`src/rtl/branch_predict_ctrl_if.sv`:
```
// rtl/branch_predict_ctrl_if.sv - redirect/flush channel between predictor and front end
interface branch_predict_ctrl_if #(
    parameter int XLEN = 32
);
    logic            o_redirect_valid;
    logic [XLEN-1:0] o_redirect_pc;
    logic            i_redirect_ready;
    logic            o_flush;

    modport master (
        output o_redirect_valid,
        output o_redirect_pc,
        output o_flush,
        input  i_redirect_ready
    );

    modport slave (
        input  o_redirect_valid,
        input  o_redirect_pc,
        input  o_flush,
        output i_redirect_ready
    );
endinterface

```
`src/rtl/branch_predict_ctrl.sv`:
```
// rtl/branch_predict_ctrl.sv - 2-bit counter direction predictor with mispredict redirect FSM
module branch_predict_ctrl #(
    parameter int XLEN    = 32,
    parameter int ENTRIES = 16
) (
    input  logic                        i_clk,
    input  logic                        i_rst,
    input  logic [XLEN-1:0]             i_f_pc,
    output logic                        o_f_pred_take,
    input  logic                        i_ex_valid,
    input  logic [XLEN-1:0]             i_ex_pc,
    input  logic                        i_ex_pred_take,
    input  logic                        i_ex_take,
    input  logic [XLEN-1:0]             i_ex_target,
    branch_predict_ctrl_if.master       rd,
    output logic [31:0]                 o_br_count,
    output logic [31:0]                 o_mp_count
);
    localparam int IDX_W = $clog2(ENTRIES);

    typedef enum logic {IDLE, PEND} state_t;

    state_t           state;
    logic [1:0]       cnt_tbl [ENTRIES];
    logic [IDX_W-1:0] f_idx;
    logic [IDX_W-1:0] ex_idx;
    logic             unused_pc_bits;

    assign f_idx          = i_f_pc[IDX_W+1:2];
    assign ex_idx         = i_ex_pc[IDX_W+1:2];
    assign o_f_pred_take  = cnt_tbl[f_idx][1];
    assign unused_pc_bits = ^{i_f_pc[XLEN-1:IDX_W+2], i_f_pc[1:0], i_ex_pc[1:0]};

    always_ff @(posedge i_clk) begin
        if (i_rst) begin
            for (int i = 0; i < ENTRIES; i++) begin
                cnt_tbl[i] <= 2'b01;
            end
            state               <= IDLE;
            rd.o_redirect_valid <= 1'b0;
            rd.o_redirect_pc    <= '0;
            rd.o_flush          <= 1'b0;
            o_br_count          <= '0;
            o_mp_count          <= '0;
        end else begin
            case (state)
                IDLE: begin
                    rd.o_flush <= 1'b0;
                    if (i_ex_valid) begin
                        if (i_ex_take) begin
                            if (cnt_tbl[ex_idx] != 2'b11) cnt_tbl[ex_idx] <= cnt_tbl[ex_idx] + 2'b01;
                        end else begin
                            if (cnt_tbl[ex_idx] != 2'b00) cnt_tbl[ex_idx] <= cnt_tbl[ex_idx] - 2'b01;
                        end
                        if (o_br_count != 32'hFFFF_FFFF) o_br_count <= o_br_count + 32'd1;
                        if (i_ex_take != i_ex_pred_take) begin
                            if (o_mp_count != 32'hFFFF_FFFF) o_mp_count <= o_mp_count + 32'd1;
                            rd.o_redirect_pc    <= i_ex_take ? i_ex_target : i_ex_pc + XLEN'(4);
                            rd.o_redirect_valid <= 1'b1;
                            rd.o_flush          <= 1'b1;
                            state               <= PEND;
                        end
                    end
                end
                PEND: begin
                    // Flush is raised on PEND entry only; any ex_valid here is wrong-path.
                    rd.o_flush <= 1'b0;
                    if (rd.i_redirect_ready) begin
                        rd.o_redirect_valid <= 1'b0;
                        state               <= IDLE;
                    end
                end
                default: state <= IDLE;
            endcase
        end
    end
endmodule

```
`src/flat_wrapper.sv`:
```
// flat-port wrapper written by rule: the top's interface ports become plain ports
module branch_predict_ctrl_flat 
#(
    parameter int XLEN    = 32,
    parameter int ENTRIES = 16
)
  (i_clk, i_rst, i_f_pc, o_f_pred_take, i_ex_valid, i_ex_pc, i_ex_pred_take, i_ex_take, i_ex_target, o_br_count, o_mp_count, rd_o_redirect_valid, rd_o_redirect_pc, rd_o_flush, rd_i_redirect_ready);
  branch_predict_ctrl_if #(.XLEN(XLEN)) rd_i ();
  input  logic i_clk;
  input  logic i_rst;
  input  logic [XLEN-1:0] i_f_pc;
  output logic o_f_pred_take;
  input  logic i_ex_valid;
  input  logic [XLEN-1:0] i_ex_pc;
  input  logic i_ex_pred_take;
  input  logic i_ex_take;
  input  logic [XLEN-1:0] i_ex_target;
  output logic [31:0] o_br_count;
  output logic [31:0] o_mp_count;
  output wire logic [$bits(rd_i.o_redirect_valid)-1:0] rd_o_redirect_valid;
  output wire logic [$bits(rd_i.o_redirect_pc)-1:0] rd_o_redirect_pc;
  output wire logic [$bits(rd_i.o_flush)-1:0] rd_o_flush;
  input wire logic [$bits(rd_i.i_redirect_ready)-1:0] rd_i_redirect_ready;
  assign rd_o_redirect_valid = rd_i.o_redirect_valid;
  assign rd_o_redirect_pc = rd_i.o_redirect_pc;
  assign rd_o_flush = rd_i.o_flush;
  assign rd_i.i_redirect_ready = rd_i_redirect_ready;
  branch_predict_ctrl #(.XLEN(XLEN), .ENTRIES(ENTRIES)) u_core (.i_clk(i_clk), .i_rst(i_rst), .i_f_pc(i_f_pc), .o_f_pred_take(o_f_pred_take), .i_ex_valid(i_ex_valid), .i_ex_pc(i_ex_pc), .i_ex_pred_take(i_ex_pred_take), .i_ex_take(i_ex_take), .i_ex_target(i_ex_target), .rd(rd_i), .o_br_count(o_br_count), .o_mp_count(o_mp_count));
endmodule
```
`config.mk`:
```
export PLATFORM = ihp-sg13g2
export DESIGN_NAME = branch_predict_ctrl_flat
export DESIGN_NICKNAME = d
export VERILOG_FILES = /design/src/rtl/branch_predict_ctrl_if.sv /design/src/rtl/branch_predict_ctrl.sv /design/src/flat_wrapper.sv
export SDC_FILE = /design/constraint.sdc
export NUM_CORES = 1
export LEC_CHECK = 0
export ABC_AREA = 1
export BUFFER_PORTS_ARGS = -buffer_cell sg13g2_buf_2
export CAP_MARGIN = 0
export CORE_ASPECT_RATIO = 1.1
export CORE_MARGIN = 20
export CORE_UTILIZATION = 40
export CTS_CLUSTER_DIAMETER = 60
export DETAILED_ROUTE_END_ITERATION = 7
export SYNTH_ARGS = -nofsm -noshare
export SYNTH_HDL_FRONTEND = slang
export SYNTH_SLANG_ARGS = --single-unit
export TNS_END_PERCENT = 100
```
`constraint.sdc`:
```
create_clock -name i_clk -period 3.9 [get_ports i_clk]
set_clock_uncertainty 0.2 [all_clocks]
set_input_delay 0.39 -clock i_clk [delete_from_list [all_inputs] [get_ports i_clk]]
set_output_delay 0.39 -clock i_clk [all_outputs]
set_load 0.02 [all_outputs]
```
* Word-level counts from Yosys, hierarchy flattened
Memories as Yosys holds them, arrays and structs flattened. Cells that the tools add are included.
Cells by class: add/subtract/negate cells 5, eq/ne operators 7, muxes and demuxes 28, bitwise gates (word level) 2, reduce and logical (&&, ||, !) cells 6
Operators by type and width (number):
- adder 32 x 1 -> 32 bit (second input constant) | 2
- != test 32 bit (second input constant) | 2
- adder 32 x 3 -> 32 bit (second input constant) | 1
- 2-to-1 mux 32 bit | 1
- 2-to-1 mux 1 bit | 21
- AND reduction 3 bit | 3
- != test 2 bit (second input constant) | 3
- one-hot mux 1 bit (2 select lines) | 3
- 2-to-1 mux 2 bit | 2
- 2-to-1 mux 4 bit | 1
- AND reduction 4 bit | 1
- adder 2 x 1 -> 2 bit (second input constant) | 1
- != test 2 x 1 -> 1 bit (second input constant) | 1
- nonzero test 2 bit | 1
- OR reduction 2 bit | 1
- subtractor 2 x 1 -> 2 bit (second input constant) | 1
- != test 1 bit | 1
- inverter 1 bit | 1
- OR 1 bit | 1
Storage, ports and cells: flip-flop bits (word level) 99, RAM bits 32, input bits 102, word-level logic and storage cells 55, memories kept 1
Memories:
- u_core.cnt_tbl | words 16, bits a word 2, rd ports 2, clocked after Yosys merged registers in 0, write ports 16, RTL line branch_predict_ctrl.sv:24 | logic [1:0] cnt_tbl [ENTRIES];

* Depth between registers and ports, before layout
Gate-level depths: netlist (run 1). An unclocked memory read counts as a cell.
depth in word-level cells 11, mapped depth 23, depth with buffers taken out 23

* Worst setup path before layout (run 1)
No wires, ideal clock.
kind input to register, start in i_ex_pc[4], end reg u_core.rd.o_redirect_pc[31] (netlist name), setup time 126 ps, arrival time 2483 ps, required time 3574 ps, path slack 1091 ps, stages on the path 17, buffers on the path 0, cell sequence nand2_2 nor2_2 nand4_1 nor3_2 nand4_1 nor3_2 nand4_1 nor3_2 nand3_1 nor3_2 nand3_1 nor3_2 nand2_1 nand2_1 nand3_1 nand2_1 a21oi_2
On the way: word-level cells in the longest chain between the ends 2
RTL lines:
- from (decl) | RTL line flat_wrapper.sv:14 | input logic [XLEN-1:0] i_ex_pc;
- adder 32 x 3 -> 32 bit | RTL line branch_predict_ctrl.sv:58 | rd.o_redirect_pc <= i_ex_take ? i_ex_target : i_ex_pc + XLEN'(4);
- 2-to-1 mux 32 bit | RTL line branch_predict_ctrl.sv:58
No other way between the ends. A chain may end at the register's enable or synchronous reset.

* Worst setup path in the final report (run 1)
start in i_ex_pc[4], end reg u_core.rd.o_redirect_pc[30] (netlist name)
On the way: word-level cells in the longest chain between the ends 2
RTL lines (RTL line):
- adder 32 x 3 -> 32 bit | branch_predict_ctrl.sv:58
- 2-to-1 mux 32 bit | branch_predict_ctrl.sv:58
No other way between the ends.

==> metrics, run 1 <==
status=finished with violations; failing checks=max-fanout violations; Final Max Slew Viols=0; CTS sink cnt=~130; clock root buffer=buf_8; 1st-pass router iterations=4; clk buf depth=3; worst rel slew slack=88.9%; Tot GR Track Use=8.14%; fmax=between 0.3 and 0.4 GHz; routability cong.=roughly 0.55; Hold WC Path Type=in -> reg; Die ar.=46700 µm²; simple-gate share of the synthesized area=roughly 26%; depth of the most critical reg-to-reg path=22; Crit path required time=between 3 and 4 ns; Worst Setup EP=u_core.rd.o_redirect_pc[30]; Cell Rows=48; top-area cell type share of the netlist area=between 50% and 60%; starting density of the core=about two fifths; VDD IR-drop max=roughly 3.7 mV; tapcells inserted=0; final hold vios=0; Crit Path Class=in -> reg; grt ovf=0; cts repair resizes=0; Worst-Skew Late Latency=~0.38 ns; max-fanout violation count=1; vias in the first global route=~6700; Worst-Margin Slew=roughly 0.28 ns; number of distinct library cells after synthesis=32; most frequent cell after synthesis=dfrbpq_1; DRT iter0 DRCs=300; first-pass GRT wire length=between 40 and 50 mm; Nets=~1300; port bufs=~170; mean area per synthesized cell=roughly 15 µm²; top cells by area, synth=dfrbpq_1, nor2_1, nand2_1; Core Area=between 30000 and 40000 µm²; post-synthesis mux area share=0%; Residual DRC=0; startpoint types=input pin; R2R Path Start=u_core.o_br_count[0]; top post-synthesis cells by count=dfrbpq_1, nor2_1, inv_1, nand2_1, a21oi_1; compound-cell area share of the yosys netlist=between 10 and 15%; clock period minus worst slack=about 3 ns; r2r setup slk=1.07 ns; Slowest-stage cell, CP=nand4_1; P&R area growth vs syn=33.5%; PwrDens=approximately 230 nW/µm²; Synth Cell Area=12400 µm²; most frequent CP cell=nor3_2; post-route cell area=about 17000 µm²; vias=6515; Clock Pin Slew Worst Setup and Hold Paths=~0.020 ns; DRT antenna net count=0; hold buffer count at cts=0; total setup buffers inserted after CTS=0; CTS tree=built; area leader, netlist=dfrbpq_1; final worst path period share=slightly below 80%; crit path DAT=between 3 and 4 ns; Synth Flop Type=dfrbpq_1; Syn. warnings=1; HPWL after DPL=22.4 mm; endpoints failing setup=0; register bit total from synthesis=around 130; CP bufs+invs=1; Critical Path Fanout Max=7; RSZ-0062 raised after global routing=false; crit-path cells=buf_2 > nand2_2 > nor2_2 > nand4_1 > nor3_2 > nand4_1 > nor3_2 > nand4_1 > nor3_2 > nand3_1 > nor3_2 > nand3_1 > nor3_2 > xor2_1 > o21ai_1 > a21oi_1; initial antenna violation count=0; final wirelength=approximately 28 mm; fraction of layout cells with a size suffix above 1=a little under a fifth; largest family of logic cells by synthesized area=simple AND/OR/NAND/NOR gates; Leak=~950 nW; largest net degree at the start of global routing=17; Worst path max stage delay=between 0.2 and 0.3 ns; CTS Buf Count=between 40 and 50; critical path launch point=i_ex_pc[4]; I/O Pins=between 200 and 250; drt wl/cell=around 23 µm; DIE WIDTH=around 210 µm; Fin Setup TNS=0 ns; routed vias/inst=5.35; maxcap violations=0; # diodes=0; Crit path max-delay family=simple AND/OR/NAND/NOR gates; XOR/XNOR share of the synthesized area=1.52%; Mapped Cells=approximately 840; R2R Path End=u_core.o_br_count[28]; logic depth of the worst path, buffers included=16; Min Hold Slack=between 0.04 and 0.05 ns; crit end category=flip-flop; Die Height=225 µm; Post-DP Area=15000 µm²; register area share after synthesis=51.7%; H-tree depth=5
## placed cells by master, fill, tap and decap left out, types with 2 or more instances in the layout
cell      Yosys  final
nor2b_1      32     32
nor3_1       60     60
nand3b_1      3      3
nand3_1      27     27
buf_16        0     16
nand4_1      12     12
and3_1        5      5
nand2b_1      9      9
a21oi_1      67     67
tiehi         1    131
buf_2         1    172
a21o_1       18     18
buf_8         0     33
a22oi_1      42     42
nor2_1      125    125
xor2_1        3      3
nor3_2        5      5
dfrbpq_1    131    131
inv_1       104    107
nand2_1      88     88
nand2_2       2      2
buf_1        28     49
xnor2_1      10     10
and2_1       10     10
o21ai_1      50     50
nor4_1        3      3
## power breakdown
group	total, W	switching, W	internal (W)
logic	0.000220	0.000143	0.0000769
clock network	0.00171	0.000493	0.00122
registers	0.00185	0.0000132	0.00184
## sequential cells by signal, summed over array words and instances, names as in the netlist
register	flops
u_core.cnt_tbl	32
u_core.o_br_count	32
u_core.o_mp_count	32
u_core.rd.o_redirect_pc	32
u_core.rd.o_flush	1
u_core.rd.o_redirect_valid	1
u_core.state	1
## worst min-delay path, cell delays in order
cell     delay [ns]
buf_2          0.06
a21oi_1        0.07
a22oi_1        0.05
## metrics by stage
stage / setup slack, ns / power, W / std cells / utilization, %
5_1_grt: 0.528 / 0.00391 / 1217 / 54.5
4_1_cts: 0.878 / 0.00381 / 1217 / 54.5
3_3_place_gp: 0.597 / 0.00209 / 1165 / 49.5
2_1_floorplan: 1.09 / 0.00199 / 974 / -
6_report: 0.859 / 0.00378 / 1217 / 54.5
3_5_place_dp: 0.502 / 0.00209 / 1165 / 49.5
## cells by family after synthesis
kind of cell | count (synthesis)
AOI/OAI and AO/OA | 179
xor gates and xnor gates | 13
other | 1
and+or+nand+nor | 385
DFF | 131
buffers and inverters | 135
## per-layer routing
| metal | GRT usage (%) | wire length [µm] |
|---|---|---|
| Metal2 | 20.5 | 15700 |
| Metal3 | 12.7 | 12100 |
| Metal4 | 0.0373 | 424 |
| Metal5 | 0 | 0 |
## layout make-up
| class | instances | area, µm² |
|---|---|---|
| clock inverter | 3 | 16.3 |
| multi-input combinational | 577 | 5190 |
| tie | 131 | 951 |
| fill | 1770 | 13800 |
| sequential | 131 | 6420 |
| timing repair buffer | 221 | 1920 |
| clock buffer | 49 | 1500 |
| inverter | 105 | 573 |
## worst min-delay path by stage
| stage | from | end | slack [ns] | cells after the start |
|---|---|---|---|---|
| after CTS | i_ex_target[3] | u_core.rd.o_redirect_pc[3] | 0.02 | 3 |
| after detailed placement | u_core.cnt_tbl[9][0] | u_core.cnt_tbl[9][0] | 0.08 | 2 |
| final | i_ex_target[3] | u_core.rd.o_redirect_pc[3] | 0.05 | 3 |
| after global placement | u_core.cnt_tbl[9][0] | u_core.cnt_tbl[9][0] | 0.08 | 2 |
| after floorplan | u_core.cnt_tbl[10][0] | u_core.cnt_tbl[10][0] | 0.07 | 2 |
| after global routing | i_ex_target[5] | u_core.rd.o_redirect_pc[5] | 0.05 | 3 |
Note: power is estimated with default switching activity, not from simulation.
==> inputs of run 2 (changes only) <==
- clock period: 3.9 -> 3 ns (I/O delays scaled with it)
==> metrics, run 2 (same netlist as run 1, synthesis figures left out) <==
vias=between 6000 and 7000; final hold vios=0; crit-path cells=buf_2 > nand2_2 > nor2_2 > nand4_1 > nor3_2 > nand4_1 > nor3_2 > nand4_1 > nor3_2 > nand3_1 > nor3_2 > nand3_1 > inv_2 > a21oi_1 > nand3b_1 > a22oi_1 > dlygate4sd3_1; Residual DRC=0; H-tree depth=5; Worst-Margin Slew=between 0.2 and 0.3 ns; area of the multi-input gates=between 5000 and 6000 µm²; fill cell count=between 1500 and 2000; Worst-Skew Late Latency=about 0.37 ns; port bufs=between 150 and 200; depth of the most critical reg-to-reg path=22; Util after Layout=roughly 56%; routed vias/inst=approximately 5.3; R2R Path End=u_core.o_br_count[28]; r2r setup slk=roughly 0.38 ns; hold path cells=4; dpl ws=about 0.24 ns; clock period minus worst slack=between 2 and 3 ns; drt wl/cell=around 23 µm; setup slack after layout=0.300 ns; DR WL Metal3=between 10 and 15 mm; vias in the first global route=~6700; hold path startpoint=i_rst; startpoint types=input pin; clk buf depth=3; Crit path required time=3.05 ns; Metal4 wire len=between 800 and 900 µm; max-fanout violation count=1; maxcap violations=0; Core Area=30400 µm²; tapcells inserted=0; Min Hold Slack=approximately 0.015 ns; first-pass GRT wire length=roughly 44 mm; most frequent cells in the layout=buf_2, dfrbpq_1, tiehi; final worst path period share=between 90% and 100%; R2R Path Start=u_core.o_br_count[1]; Crit path max-delay family=simple AND/OR/NAND/NOR gates; grt ovf=0; DIE WIDTH=208 µm; DRT antenna net count=0; Leak=929 nW; VDD IR-drop max=just under 4 mV; I/O Pins=approximately 200; HPWL after DPL=between 20 and 25 mm; PwrDens=291 nW/µm²; status=finished with violations; Final Max Slew Viols=0; Critical Path Fanout Max=7; crit end category=flip-flop; fraction of layout cells with a size suffix above 1=18.9%; largest net degree at the start of global routing=17; most common cell after layout, fill and taps aside=buf_2; # diodes=0; Metal2 WL=between 15 and 20 mm; most frequent CP cell=nor3_2; DRT iter0 DRCs=roughly 230; clock root buffer=buf_8; worst rel slew slack=between 80% and 90%; CTS tree=built; crit path DAT=approximately 2.8 ns; routability cong.=between 0.5 and 0.6; end of the worst hold path=u_core.cnt_tbl[4][1]; starting density of the core=roughly two fifths; Die ar.=46700 µm²; Crit Path Class=in -> reg; CP bufs+invs=3; initial antenna violation count=0; CTS sink cnt=approximately 130; Die Height=225 µm; Cell Rows=48; failing checks=max-fanout violations; endpoints failing setup=0; CTS Buf Count=49; fmax=about 0.37 GHz; Clock Pin Slew Worst Setup and Hold Paths=roughly 0.02 ns; Fin Setup TNS=0 ns; Hold WC Path Type=in -> reg; P&R area growth vs syn=36.8%; total setup buffers inserted after CTS=0; Sequential Area=roughly 6400 µm²; Nets=1346; Worst path max stage delay=about 0.38 ns; final wirelength=between 20 and 30 mm; Slowest-stage cell, CP=dlygate4sd3_1; Tot GR Track Use=8.20%; RSZ-0062 raised after global routing=false; 1st-pass router iterations=4
-- run 2: cell type report --
cell class / instances / share of cell area [%]
timing repair buffer: 249 / 13.7
sequential: 131 / 37.8
clock buffer: 49 / 8.86
multi-input combinational: 577 / 30.6
inverter: 105 / 3.38
tie: 131 / 5.60
clock inverter: 3 / 0.0962
-- run 2: what timing repair did --
action | 4_1_cts | 5_1_grt
hold endpoints to repair | 16 | 1
gates resized for setup | 0 | 2
hold buffers | 21 | 1
setup endpoints to repair | 0 | 2
-- run 2: how the worst max path moves through the flow --
stage | from | end | cells after the start
after floorplan | i_ex_pc[4] | u_core.rd.o_redirect_pc[31] | 17
after global placement | i_ex_pc[4] | u_core.rd.o_redirect_pc[31] | 18
after detailed placement | i_ex_pc[4] | u_core.rd.o_redirect_pc[31] | 17
after CTS | u_core.o_br_count[1] | u_core.o_br_count[28] | 22
after global routing | u_core.o_br_count[2] | u_core.o_br_count[28] | 22
final | i_ex_pc[4] | u_core.rd.o_redirect_pc[28] | 17
-- run 2: power by group --
group	switching, W	internal, W
logic	0.000191	0.000119
clock network	0.000636	0.00158
registers	0.0000159	0.00239
total	0.000843	0.00409
-- run 2: per-layer routing --
layer	vias up	track usage, %	share of wire [%]
Metal1	3588	-	-
Metal2	2927	20.8	54
Metal3	143	12.8	43
Metal4	0	0	3.0
Metal5	-	0	0
-- run 2: stage by stage --
stage                     instance area [µm²]  total power, W  instances
after detailed placement                15100         0.00271       1171
final                                   17000         0.00494       1245
after global placement                  15100         0.00271       1171
after floorplan                         13400         0.00259        974
after global routing                    17000         0.00511       1245
after CTS                               17000         0.00497       1244
-- run 2: worst min-delay path: stages --
cell and delay [ns]:
buf_2 0.09, nor2_1 0.06, inv_1 0.04, o21ai_1 0.05
